`src/rtl/rename_unit_pkg.sv`:
```
// Shared defaults and types for the register rename unit.
package rename_unit_pkg;

    localparam int DEF_NUM_AREGS = 32;
    localparam int DEF_TAG_W     = 6;
    localparam int DEF_NUM_CKPT  = 4;
    localparam int DEF_AREG_W    = $clog2(DEF_NUM_AREGS);
    localparam int DEF_CKPT_W    = $clog2(DEF_NUM_CKPT);

    // One rename-table entry: valid means the value is still being produced
    // by the instruction that owns 'tag'.
    typedef struct packed {
        logic                 valid;
        logic [DEF_TAG_W-1:0] tag;
    } rat_entry_t;

    // Completion clear: an entry waiting on the broadcast tag becomes ready.
    function automatic rat_entry_t cdb_clear(input rat_entry_t e,
                                             input logic cdb_valid,
                                             input logic [DEF_TAG_W-1:0] cdb_tag);
        rat_entry_t r;
        r = e;
        if (cdb_valid && e.valid && (e.tag == cdb_tag)) begin
            r.valid = 1'b0;
        end
        return r;
    endfunction

endpackage

```
`src/rtl/rename_unit_if.sv`:
```
// Rename request, completion broadcast, branch resolve and status signals.
interface rename_unit_if
    import rename_unit_pkg::*;
#(
    parameter int AREG_W = DEF_AREG_W,
    parameter int TAG_W  = DEF_TAG_W,
    parameter int CKPT_W = DEF_CKPT_W
);

    // Rename request and response
    logic              ren_valid;
    logic              ren_rd_we;
    logic              ren_is_branch;
    logic [AREG_W-1:0] ren_rd;
    logic [AREG_W-1:0] ren_rs1;
    logic [AREG_W-1:0] ren_rs2;
    logic              ren_ready;
    logic [TAG_W-1:0]  ren_rd_tag;
    logic [TAG_W-1:0]  rs1_tag;
    logic [TAG_W-1:0]  rs2_tag;
    logic              rs1_pending;
    logic              rs2_pending;
    logic [CKPT_W-1:0] ren_ckpt_id;

    // Completion broadcast and architectural writeback
    logic              cdb_valid;
    logic [TAG_W-1:0]  cdb_tag;
    logic              regfile_we;
    logic [AREG_W-1:0] regfile_waddr;

    // Branch resolution and status
    logic              br_resolve_valid;
    logic              br_mispredict;
    logic [TAG_W:0]    free_count;

    modport master (
        output ren_valid, ren_rd_we, ren_is_branch, ren_rd, ren_rs1, ren_rs2,
        output cdb_valid, cdb_tag, br_resolve_valid, br_mispredict,
        input  ren_ready, ren_rd_tag, rs1_tag, rs2_tag, rs1_pending, rs2_pending,
        input  ren_ckpt_id, regfile_we, regfile_waddr, free_count
    );

    modport slave (
        input  ren_valid, ren_rd_we, ren_is_branch, ren_rd, ren_rs1, ren_rs2,
        input  cdb_valid, cdb_tag, br_resolve_valid, br_mispredict,
        output ren_ready, ren_rd_tag, rs1_tag, rs2_tag, rs1_pending, rs2_pending,
        output ren_ckpt_id, regfile_we, regfile_waddr, free_count
    );

endinterface

```
`src/rtl/tag_freelist.sv`:
```
// Circular FIFO of free physical tags with checkpointable read pointer.
// Pointers carry one extra wrap bit so the occupancy is a plain difference
// and a restored read pointer yields the correct count without extra state.
module tag_freelist
    import rename_unit_pkg::*;
#(
    parameter int TAG_W = DEF_TAG_W
) (
    input  logic             clk,
    input  logic             rst,
    input  logic             i_push,
    input  logic [TAG_W-1:0] i_push_tag,
    input  logic             i_pop,
    output logic [TAG_W-1:0] o_head_tag,
    output logic [TAG_W:0]   o_save_ptr,
    input  logic             i_restore,
    input  logic [TAG_W:0]   i_restore_ptr,
    output logic [TAG_W:0]   o_count
);

    localparam int             NUM_TAGS   = 2**TAG_W;
    localparam logic [TAG_W:0] FULL_COUNT = {1'b1, {TAG_W{1'b0}}};

    logic [TAG_W-1:0] r_mem [NUM_TAGS];
    logic [TAG_W:0]   r_rd_ptr;
    logic [TAG_W:0]   r_wr_ptr;
    logic [TAG_W:0]   w_count;
    logic             w_push_ok;

    assign w_count    = r_wr_ptr - r_rd_ptr;
    assign w_push_ok  = i_push && (w_count != FULL_COUNT);
    assign o_count    = w_count;
    assign o_head_tag = r_mem[r_rd_ptr[TAG_W-1:0]];
    // Read pointer as it will be after this cycle's pop; a checkpoint taken
    // now must not hand out the tag just consumed.
    assign o_save_ptr = r_rd_ptr + (TAG_W+1)'(i_pop);

    // Storage and pointers: push at tail, pop or restore at head.
    always_ff @(posedge clk or negedge rst) begin
        if (!rst) begin
            // NOTE: this memory is reset on purpose -- it must come up holding
            // every tag once; plain storage elsewhere is left unreset.
            for (int i = 0; i < NUM_TAGS; i++) begin
                r_mem[i] <= TAG_W'(i);
            end
            r_rd_ptr <= '0;
            r_wr_ptr <= FULL_COUNT;
        end else begin
            // NOTE: non-blocking assignments so every register here sees the
            // pre-edge pointer values regardless of statement order.
            if (w_push_ok) begin
                r_mem[r_wr_ptr[TAG_W-1:0]] <= i_push_tag;
            end
            r_wr_ptr <= r_wr_ptr + (TAG_W+1)'(w_push_ok);
            r_rd_ptr <= i_restore ? i_restore_ptr : o_save_ptr;
        end
    end

    // A completing tag can never find the list already full.
    a_push_not_full: assert property (
        @(posedge clk) disable iff (!rst) i_push |-> (w_count != FULL_COUNT)
    );

endmodule

```
`src/rtl/rename_unit.sv`:
```
// Register rename unit: rename table, tag free list, completion clearing
// and a FIFO of branch checkpoints for misprediction recovery.
module rename_unit
    import rename_unit_pkg::*;
#(
    parameter int NUM_AREGS = DEF_NUM_AREGS,
    parameter int TAG_W     = DEF_TAG_W,
    parameter int NUM_CKPT  = DEF_NUM_CKPT
) (
    input  logic         clk,
    input  logic         rst,
    rename_unit_if.slave bus
);

    localparam int              AREG_W    = $clog2(NUM_AREGS);
    localparam int              CKPT_W    = $clog2(NUM_CKPT);
    localparam logic [CKPT_W:0] CKPT_FULL = (CKPT_W+1)'(NUM_CKPT);

    // Handshake
    logic              w_mispredict;
    logic              w_resolve_ok;
    logic              w_ckpt_free;
    logic              w_ready;
    logic              w_fire;
    logic              w_alloc;
    logic              w_br_fire;

    // Free list
    logic [TAG_W-1:0]  w_head_tag;
    logic [TAG_W:0]    w_save_ptr;
    logic [TAG_W:0]    w_free_count;

    // Completion match in the live table
    logic              w_cdb_hit;
    logic [AREG_W-1:0] w_cdb_areg;

    // Source lookup
    rat_entry_t        w_rs1_ent;
    rat_entry_t        w_rs2_ent;
    rat_entry_t        w_rs1_byp;
    rat_entry_t        w_rs2_byp;

    // Rename table and checkpoints
    rat_entry_t        r_table      [NUM_AREGS];
    rat_entry_t        w_table_next [NUM_AREGS];
    rat_entry_t        w_restore    [NUM_AREGS];
    rat_entry_t        r_ckpt_table [NUM_CKPT][NUM_AREGS];
    logic [TAG_W:0]    r_ckpt_ptr   [NUM_CKPT];
    logic [CKPT_W-1:0] r_ckpt_head;
    logic [CKPT_W-1:0] r_ckpt_tail;
    logic [CKPT_W:0]   r_ckpt_count;

    assign w_mispredict = bus.br_resolve_valid & bus.br_mispredict;
    assign w_resolve_ok = bus.br_resolve_valid & ~bus.br_mispredict;
    assign w_ckpt_free  = (r_ckpt_count != CKPT_FULL);

    // Requests stall while out of tags, during recovery, or for a branch
    // when no checkpoint slot is left.
    assign w_ready   = (w_free_count != '0) & ~w_mispredict
                     & (~bus.ren_is_branch | w_ckpt_free);
    assign w_fire    = bus.ren_valid & w_ready;
    assign w_alloc   = w_fire & bus.ren_rd_we & (bus.ren_rd != '0);
    assign w_br_fire = w_fire & bus.ren_is_branch;

    tag_freelist #(
        .TAG_W (TAG_W)
    ) u_freelist (
        .clk           (clk),
        .rst           (rst),
        .i_push        (bus.cdb_valid),
        .i_push_tag    (bus.cdb_tag),
        .i_pop         (w_alloc),
        .o_head_tag    (w_head_tag),
        .o_save_ptr    (w_save_ptr),
        .i_restore     (w_mispredict),
        .i_restore_ptr (r_ckpt_ptr[r_ckpt_head]),
        .o_count       (w_free_count)
    );

    // Sources read the pre-update table; x0 is hard-wired to a ready tag 0.
    assign w_rs1_ent = (bus.ren_rs1 == '0) ? '0 : r_table[bus.ren_rs1];
    assign w_rs2_ent = (bus.ren_rs2 == '0) ? '0 : r_table[bus.ren_rs2];
    assign w_rs1_byp = cdb_clear(w_rs1_ent, bus.cdb_valid, bus.cdb_tag);
    assign w_rs2_byp = cdb_clear(w_rs2_ent, bus.cdb_valid, bus.cdb_tag);

    assign bus.ren_ready   = w_ready;
    assign bus.ren_rd_tag  = w_head_tag;
    assign bus.rs1_tag     = w_rs1_ent.tag;
    assign bus.rs2_tag     = w_rs2_ent.tag;
    assign bus.rs1_pending = w_rs1_byp.valid;
    assign bus.rs2_pending = w_rs2_byp.valid;
    assign bus.ren_ckpt_id = r_ckpt_tail;
    assign bus.free_count  = w_free_count;

    // Find the architectural register whose live mapping just completed.
    always_comb begin
        // NOTE: defaults before the loop so no path leaves an output
        // unassigned and no latch is inferred.
        w_cdb_hit  = 1'b0;
        w_cdb_areg = '0;
        for (int i = 1; i < NUM_AREGS; i++) begin
            if (!w_cdb_hit && bus.cdb_valid && r_table[i].valid
                && (r_table[i].tag == bus.cdb_tag)) begin
                w_cdb_hit  = 1'b1;
                w_cdb_areg = AREG_W'(i);
            end
        end
    end

    assign bus.regfile_we    = w_cdb_hit;
    assign bus.regfile_waddr = w_cdb_areg;

    // Next table on the normal path: completion clear, then the new mapping,
    // which wins when both target the same register.
    always_comb begin
        for (int i = 0; i < NUM_AREGS; i++) begin
            w_table_next[i] = cdb_clear(r_table[i], bus.cdb_valid, bus.cdb_tag);
            if (w_alloc && (bus.ren_rd == AREG_W'(i))) begin
                w_table_next[i].valid = 1'b1;
                w_table_next[i].tag   = w_head_tag;
            end
        end
        w_table_next[0] = '0;
    end

    // Recovery image: oldest checkpoint with this cycle's completion applied.
    always_comb begin
        for (int i = 0; i < NUM_AREGS; i++) begin
            w_restore[i] = cdb_clear(r_ckpt_table[r_ckpt_head][i],
                                     bus.cdb_valid, bus.cdb_tag);
        end
        w_restore[0] = '0;
    end

    // Live rename table: normal update or rollback on mispredict.
    always_ff @(posedge clk or negedge rst) begin
        if (!rst) begin
            for (int i = 0; i < NUM_AREGS; i++) begin
                r_table[i] <= '0;
            end
        end else begin
            for (int i = 0; i < NUM_AREGS; i++) begin
                r_table[i] <= w_mispredict ? w_restore[i] : w_table_next[i];
            end
        end
    end

    // Checkpoint storage: capture at tail on a branch, keep every stored
    // copy current with completions. Contents are only meaningful while
    // counted, so they need no reset.
    always_ff @(posedge clk) begin
        for (int s = 0; s < NUM_CKPT; s++) begin
            if (w_br_fire && (r_ckpt_tail == CKPT_W'(s))) begin
                for (int i = 0; i < NUM_AREGS; i++) begin
                    r_ckpt_table[s][i] <= w_table_next[i];
                end
                r_ckpt_ptr[s] <= w_save_ptr;
            end else begin
                for (int i = 0; i < NUM_AREGS; i++) begin
                    r_ckpt_table[s][i] <= cdb_clear(r_ckpt_table[s][i],
                                                    bus.cdb_valid, bus.cdb_tag);
                end
            end
        end
    end

    // Checkpoint FIFO bookkeeping: allocate at tail, release at head,
    // flush everything on a mispredict.
    always_ff @(posedge clk or negedge rst) begin
        if (!rst) begin
            r_ckpt_head  <= '0;
            r_ckpt_tail  <= '0;
            r_ckpt_count <= '0;
        end else if (w_mispredict) begin
            r_ckpt_head  <= '0;
            r_ckpt_tail  <= '0;
            r_ckpt_count <= '0;
        end else begin
            if (w_br_fire) begin
                r_ckpt_tail <= r_ckpt_tail + 1'b1;
            end
            if (w_resolve_ok) begin
                r_ckpt_head <= r_ckpt_head + 1'b1;
            end
            r_ckpt_count <= r_ckpt_count + (CKPT_W+1)'(w_br_fire)
                          - (CKPT_W+1)'(w_resolve_ok);
        end
    end

    // A resolve always refers to an outstanding branch.
    a_resolve_has_ckpt: assert property (
        @(posedge clk) disable iff (!rst) bus.br_resolve_valid |-> (r_ckpt_count != '0)
    );

endmodule

```
`src/flat_wrapper.sv`:
```
// flat-port wrapper written by rule: the top's interface ports become plain ports
module rename_unit_flat import rename_unit_pkg::*;
#(
    parameter int NUM_AREGS = DEF_NUM_AREGS,
    parameter int TAG_W     = DEF_TAG_W,
    parameter int NUM_CKPT  = DEF_NUM_CKPT
)
  (clk, rst, bus_ren_valid, bus_ren_rd_we, bus_ren_is_branch, bus_ren_rd, bus_ren_rs1, bus_ren_rs2, bus_cdb_valid, bus_cdb_tag, bus_br_resolve_valid, bus_br_mispredict, bus_ren_ready, bus_ren_rd_tag, bus_rs1_tag, bus_rs2_tag, bus_rs1_pending, bus_rs2_pending, bus_ren_ckpt_id, bus_regfile_we, bus_regfile_waddr, bus_free_count);
  rename_unit_if #(.TAG_W(TAG_W)) bus_i ();
  input  logic clk;
  input  logic rst;
  input wire logic [$bits(bus_i.ren_valid)-1:0] bus_ren_valid;
  input wire logic [$bits(bus_i.ren_rd_we)-1:0] bus_ren_rd_we;
  input wire logic [$bits(bus_i.ren_is_branch)-1:0] bus_ren_is_branch;
  input wire logic [$bits(bus_i.ren_rd)-1:0] bus_ren_rd;
  input wire logic [$bits(bus_i.ren_rs1)-1:0] bus_ren_rs1;
  input wire logic [$bits(bus_i.ren_rs2)-1:0] bus_ren_rs2;
  input wire logic [$bits(bus_i.cdb_valid)-1:0] bus_cdb_valid;
  input wire logic [$bits(bus_i.cdb_tag)-1:0] bus_cdb_tag;
  input wire logic [$bits(bus_i.br_resolve_valid)-1:0] bus_br_resolve_valid;
  input wire logic [$bits(bus_i.br_mispredict)-1:0] bus_br_mispredict;
  output wire logic [$bits(bus_i.ren_ready)-1:0] bus_ren_ready;
  output wire logic [$bits(bus_i.ren_rd_tag)-1:0] bus_ren_rd_tag;
  output wire logic [$bits(bus_i.rs1_tag)-1:0] bus_rs1_tag;
  output wire logic [$bits(bus_i.rs2_tag)-1:0] bus_rs2_tag;
  output wire logic [$bits(bus_i.rs1_pending)-1:0] bus_rs1_pending;
  output wire logic [$bits(bus_i.rs2_pending)-1:0] bus_rs2_pending;
  output wire logic [$bits(bus_i.ren_ckpt_id)-1:0] bus_ren_ckpt_id;
  output wire logic [$bits(bus_i.regfile_we)-1:0] bus_regfile_we;
  output wire logic [$bits(bus_i.regfile_waddr)-1:0] bus_regfile_waddr;
  output wire logic [$bits(bus_i.free_count)-1:0] bus_free_count;
  assign bus_i.ren_valid = bus_ren_valid;
  assign bus_i.ren_rd_we = bus_ren_rd_we;
  assign bus_i.ren_is_branch = bus_ren_is_branch;
  assign bus_i.ren_rd = bus_ren_rd;
  assign bus_i.ren_rs1 = bus_ren_rs1;
  assign bus_i.ren_rs2 = bus_ren_rs2;
  assign bus_i.cdb_valid = bus_cdb_valid;
  assign bus_i.cdb_tag = bus_cdb_tag;
  assign bus_i.br_resolve_valid = bus_br_resolve_valid;
  assign bus_i.br_mispredict = bus_br_mispredict;
  assign bus_ren_ready = bus_i.ren_ready;
  assign bus_ren_rd_tag = bus_i.ren_rd_tag;
  assign bus_rs1_tag = bus_i.rs1_tag;
  assign bus_rs2_tag = bus_i.rs2_tag;
  assign bus_rs1_pending = bus_i.rs1_pending;
  assign bus_rs2_pending = bus_i.rs2_pending;
  assign bus_ren_ckpt_id = bus_i.ren_ckpt_id;
  assign bus_regfile_we = bus_i.regfile_we;
  assign bus_regfile_waddr = bus_i.regfile_waddr;
  assign bus_free_count = bus_i.free_count;
  rename_unit #(.NUM_AREGS(NUM_AREGS), .TAG_W(TAG_W), .NUM_CKPT(NUM_CKPT)) u_core (.clk(clk), .rst(rst), .bus(bus_i));
endmodule
```
`config.mk`:
```
export PLATFORM = ihp-sg13g2
export DESIGN_NAME = rename_unit_flat
export DESIGN_NICKNAME = d
export VERILOG_FILES = /design/src/rtl/rename_unit_pkg.sv /design/src/rtl/rename_unit_if.sv /design/src/rtl/tag_freelist.sv /design/src/rtl/rename_unit.sv /design/src/flat_wrapper.sv
export SDC_FILE = /design/constraint.sdc
export NUM_CORES = 2
export LEC_CHECK = 0
export ABC_AREA = 1
export BUFFER_PORTS_ARGS = -buffer_cell sg13g2_buf_2
export CAP_MARGIN = 5
export CORE_UTILIZATION = 60
export CTS_CLUSTER_DIAMETER = 80
export DETAILED_ROUTE_END_ITERATION = 6
export HOLD_SLACK_MARGIN = 0.12
export PLACE_DENSITY = 0.79
export RECOVER_POWER = 50
export SYNTH_ARGS = -nofsm -noshare
export SYNTH_HDL_FRONTEND = slang
export SYNTH_HIERARCHICAL = 1
export SYNTH_SLANG_ARGS = --single-unit
```
`constraint.sdc`:
```
create_clock -name clk -period 4.91 [get_ports clk]
set_input_delay 0.982 -clock clk [delete_from_list [all_inputs] [get_ports clk]]
set_output_delay 0.982 -clock clk [all_outputs]
set_load 0.02 [all_outputs]
```
# After elaboration in Yosys (flattened, before gate mapping)

Memories as Yosys holds them, arrays and structs flattened.
Index checks and enable logic that the tools add are counted.

Register bits after elaboration: 622
Latch bits: 0
Bits in writable memories: 924
Memory bits (read-only): 0
Input port bits: 29
Output and inout bits: 36
Logic and storage cells: 1681
Memories: 2

$add $sub $neg: 7
Multipliers: 0
Div/mod/pow operators: 0
Order comparisons: 5
Equal/unequal tests: 228
Shift-type cells: 0
Muxes and demuxes: 613
Bitwise logic cells: 144
Reduce and logical (&&, ||, !) cells: 551

Memory list:

| name                | words | bits a word | read ports | clocked after Yosys merged registers in | wr ports | RTL line          | RTL |
|---|---|---|---|---|---|---|---|
| u_core.r_ckpt_table | 4     | 224         | 5          | 0                                       | 4        | rename_unit.sv:47 | `rat_entry_t r_ckpt_table [NUM_CKPT][NUM_AREGS];` |
| u_core.r_ckpt_ptr   | 4     | 7           | 1          | 0                                       | 1        | rename_unit.sv:48 | `logic [TAG_W:0] r_ckpt_ptr [NUM_CKPT];` |

Operators with widths:

| cell                                                                   | count |
|---|---|
| 7-bit 2-to-1 mux                                                       | 200 |
| 6-bit equality test                                                    | 192 |
| 1-bit logical AND                                                      | 511 |
| 384-bit bitwise mux                                                    | 1 |
| 1-bit 2-to-1 mux                                                       | 367 |
| 1-bit OR                                                               | 129 |
| 5-bit equality test (second input constant)                            | 16 |
| 5-bit 2-to-1 mux                                                       | 16 |
| 7-bit binary-select mux with 5-bit select                              | 2 |
| 5-bit by 4-bit equality test with 1-bit output (second input constant) | 8 |
| 6-bit binary-select mux with 6-bit select                              | 1 |
| 6-bit demux with 6-bit select                                          | 1 |
| 4-bit 2-to-1 mux                                                       | 8 |
| 1-bit zero test                                                        | 30 |
| 7-bit OR reduction                                                     | 3 |
| 5-bit by 3-bit equality test with 1-bit output (second input constant) | 4 |
| 2-bit 2-to-1 mux                                                       | 9 |
| 6-bit 2-to-1 mux                                                       | 3 |
| 3-bit 2-to-1 mux                                                       | 5 |
| 7-bit by 1-bit adder with 7-bit output                                 | 2 |
| 7-bit greater-or-equal comparator (second input constant)              | 2 |
| 6-bit NOT with 7-bit output                                            | 2 |
| 6-bit greater-or-equal comparator (second input constant)              | 2 |
| 5-bit NOT with 6-bit output                                            | 2 |
| 18 further kinds                                                       | 32 |

# Depth between registers and ports, before layout

Depth in word-level cells: 153
Depth in mapped cells: 28

# Cells and area by module

The synthesis kept the hierarchy.

By module, submodules not included:

| module       | instances | cells an instance | area an instance (um^2) |
|---|---|---|---|
| rename_unit  | 1         | 9951              | 131927.4 |
| tag_freelist | 1         | 2325              | 37708.9 |

# Least setup slack after synthesis

No wires, ideal clock.

Kind: input to output
From: input port bus_cdb_tag[5]
To: output port bus_regfile_waddr[3]
Arrival time: 2.462 ns
Path slack: 1.466 ns
Stages on the path: 19
Buffers on the path: 5
Path through: buf_16 -> inv_4 -> buf_16 -> buf_16 -> o21ai_1 -> nor3_1 -> nand2_2 -> nand3_1 -> nor2_2 -> buf_4 -> nand2_2 -> nor3_2 -> nand3_1 -> nor2_2 -> nand3_1 -> buf_4 -> nor3_2 -> nor2b_2 -> nand2_1

Cells in the longest elaborated chain, start to end: 153

RTL lines:

| what                           | RTL line           | RTL |
|---|---|---|
| from (decl)                    | flat_wrapper.sv:19 | `input wire logic [$bits(bus_i.cdb_tag)-1:0] bus_cdb_tag;` |
| 6-bit equality test            | rename_unit.sv:103 | `&& (r_table[i].tag == bus.cdb_tag)) begin` |
| 1-bit logical AND              | rename_unit.sv:103 |  |
| 1-bit 2-to-1 mux               | rename_unit.sv:102 | `if (!w_cdb_hit && bus.cdb_valid && r_table[i].valid` |
| 1-bit zero test                | rename_unit.sv:102 |  |
| 1-bit logical AND (2 in a row) | rename_unit.sv:102 |  |
| 1-bit logical AND              | rename_unit.sv:103 |  |
| 1-bit 2-to-1 mux               | rename_unit.sv:102 |  |
| 1-bit zero test                | rename_unit.sv:102 |  |
| [... 134 more ...]             | --                 |  |
| 1-bit zero test                | rename_unit.sv:102 |  |
| 1-bit logical AND (2 in a row) | rename_unit.sv:102 |  |
| 1-bit logical AND              | rename_unit.sv:103 |  |
| 1-bit 2-to-1 mux               | rename_unit.sv:102 |  |
| 1-bit zero test                | rename_unit.sv:102 |  |
| 1-bit logical AND (2 in a row) | rename_unit.sv:102 |  |
| 1-bit logical AND              | rename_unit.sv:103 |  |
| 5-bit 2-to-1 mux *             | rename_unit.sv:102 |  |
| to (decl)                      | flat_wrapper.sv:30 | `output wire logic [$bits(bus_i.regfile_waddr)-1:0] bus_regfile_waddr;` |

Mark *: on every way between the ends. The rest lies on a longest branch, timed or not.

# Worst setup path after layout

From: input port bus_cdb_tag[0]
To: output port bus_regfile_waddr[4]

Same word-level chain as after synthesis.

==> flow_summary.yaml <==
outcome:
  outcome: "complete, but fails checks"
  violations: "fanout limit"
timing:
  finalCritPeriodShare_pct: 96.9
  max_freq_mhz: 210
  relSlewSlack_pct: 67.1
  whs_ns: 0.288
  finalHoldViolCount: 0
  final-setup-viol-count: 0
  tightest_slew_ns: 0.824
  finalSetupTns_ns: 0
  finClkSkew_ns: 0.0237
  rsz0062_at_grt: "false"
  drv_fanout: 1
  period_minus_slack_ns: 4.76
  maxSlewViolCount: 0
logic_synthesis:
  synth_cell_types: 40
  ys_seq_elements: 1518
  syn_inst: 12300
  synth.largest_area_cell: "dfrbpq_1"
  synth.avg_cell_area_sq_um: 13.8
  synth_compound_area_share_pct: 22.3
  yosysWarnings: 5
  syn_area_sq_um: 170000
  synthSimpleGateAreaFrac_pct: 18.8
  synth_ff_type: "dfrbpq_1"
  muxShareOfSynthArea_pct: 0.332
  yosysSeqAreaShare_pct: 43.8
  netlist.area_leader.share_pct: 43.8
  yosys-top-cells-area: "dfrbpq_1 44%, o21ai_1 9.7%, a21oi_1 9.0%"
  synth_comb_area_leader: "compound AO/OA/AOI/OAI gates"
  synth_xor_area_share_pct: 3.67
hold_path:
  hp-class: "flop to flop"
setup_path:
  path_class: "input pin to output port"
  r2r_slack_ns: 0.37
  critPathMostFrequentCell: "nand3_1"
  start_kind: "input pin"
  crit_arrival_ns: 3.77
  cp.required_ns: 3.93
  worstPathMaxFanout: 8
  critPathSlowestCell: "buf_1"
  cp_cell_sequence: "buf_2 > buf_1 > buf_1 > xor2_1 > inv_1 > nand3_1 > nand2b_2 > nand2_1 > nor2_1 > nand3_1 > nor3_2 > nand3_1 > nor2_2 > nand3_1 > nor3_2 > nor2b_2 > nand2_1 > buf_2"
  critical-path-max-stage-delay_ns: 0.27
  end_kind: "output port"
cts:
  root_buffer: "buf_16"
  clk_latency_ns: 0.46
  clk_path_buf_depth: 4
  cts_buffers: 244
  postCtsHoldBufs: 0
  cts_tree: "built"
  htree_levels: 5
  numClockSinks: 1518
  ctsResizeCount: 0
  cts_setup_buffers: 0
  clk_pin_slew_ns: 0.02
cells_and_area:
  regArea_sq_um: 74400
  final_common_cell: "o21ai_1"
  nFillCells: 14000
  finish.utilization_pct: 65.7
  nNetsFinal: 13500
  layout_common_cells: "1,823 x o21ai_1, 1,756 x nand2_1, 1,691 x a21oi_1, 1,518 x dfrbpq_1, 1,453 x buf_1"
  drive_gt1_share_pct: 3.77
  fin_area_sq_um: 185000
  multi_input_area_sq_um: 76100
  syn_to_final_growth_pct: 8.86
route:
  dr_wl_metal3_um: 214000
  top_layer_used: "Metal5"
  drc: 0
  drt-metal2-wl_um: 188000
  num_vias: 96300
  wl_metal4_um: 55400
  wl_per_cell_um: 35.0
  vias_per_cell: 7.16
  drtPass1Iterations: 5
  antenna_left: 0
  wl_um: 470000
  drtIter0Drc: 10900
floorplan:
  fp.dieArea_sq_um: 321000
  num_rows: 140
  core_sq_um: 281000
  io_pins: 65
  tap-cell-count: 0
  die_width_um: 567
  die_h_um: 567
  start_util_pct: 60.3
placed_design:
  post_dp_cell_area_sq_um: 174000
  io_buffers: 64
  dp_hpwl_um: 370000
  place_congestion: 0.733
power_and_ir_drop:
  irDropWorstVdd_uv: 18600
  p_leak_nw: 7080
  power_density_nw_per_um2: 297
global_route:
  grt_pass1_wl_um: 687000
  grt_overflow: 0
  grt_pass1_vias: 88400
  antenna_found_initial: 4
  grt_max_degree: 17
  track_usage_pct: 18.2
run:
  maxCapViolations: 0
cells by family after synthesis:
group | count (synthesis)
buf+inv | 2407
compound gates | 4013
flops | 1518
mux | 31
xor+xnor | 429
other cells | 1
simple gates | 3877
metrics by stage:
stage | total power, mW | std cells | setup WS (ns)
4_1_cts | 54.2 | 13400 | 0.338
3_5_place_dp | 42.8 | 13200 | 0.350
3_3_place_gp | 42.2 | 13200 | 0.454
2_1_floorplan | 37.0 | 13200 | 1.47
5_1_grt | 56.9 | 13500 | 0.0773
6_report | 54.9 | 13500 | 0.153
registers in the layout (all words and copies together) (netlist names):
signal                      cells
u_core/r_table                217
u_core/r_ckpt_head              2
u_core/u_freelist/r_wr_ptr      7
u_core/r_ckpt_count             3
u_core/u_freelist/r_rd_ptr      7
u_core/u_freelist/r_mem       384
u_core/r_ckpt_table           868
u_core/r_ckpt_ptr              28
u_core/bus.ren_ckpt_id          2
report_power, final:
group / switching [mW] / total (mW) / internal, mW
logic: 11.0 / 16.2 / 5.17
registers: 3.47 / 27.4 / 23.9
clock network: 3.86 / 11.3 / 7.47
routing by layer:
metal	global-route usage, %	vias up
Metal4	2.29	844
Metal3	30.4	7796
Metal5	1.33	-
Metal2	39.5	44200
Metal1	-	43400
critical path: cells and delay by family:
kind / cells / cell delay (ns)
buffers and inverters: 5 / 0.93
and+or+nand+nor: 12 / 1.64
xor gates and xnor gates: 1 / 0.18
Yosys cell counts, types with 175 or more instances:
cell         n
nand3_1    395
buf_1     1187
inv_1      865
a22oi_1    364
nand2_2    185
a21oi_1   1684
xnor2_1    307
nor2_1     847
nand2_1   1671
o21ai_1   1823
buf_2      205
dfrbpq_1  1518
nand2b_1   175
area by class of cell:
cell class	count	area share (%)
Clock buffer	253	6.19
Clock inverter	7	0.0285
Multi-Input combinational cell	8350	41.2
Inverter	881	2.65
Antenna cell	3	0.00884
Sequential cell	1518	40.3
Tie cell	896	3.52
Timing Repair Buffer	1542	6.15
final timing paths:
path | startpoint | to | cells after the start
max reg2reg | u_core/u_freelist/r_rd_ptr[2] | u_core/r_table[96] | 23
min | u_core/u_freelist/r_mem[288] | u_core/u_freelist/r_mem[288] | 2
min in group asynchronous | rst | u_core/u_freelist/r_mem[354] | 1
min reg2reg | u_core/u_freelist/r_mem[288] | u_core/u_freelist/r_mem[288] | 2
max in group asynchronous | rst | u_core/r_table[154] | 6
max | bus_cdb_tag[0] | bus_regfile_waddr[4] | 18
Note: power is estimated with default switching activity, not from simulation.
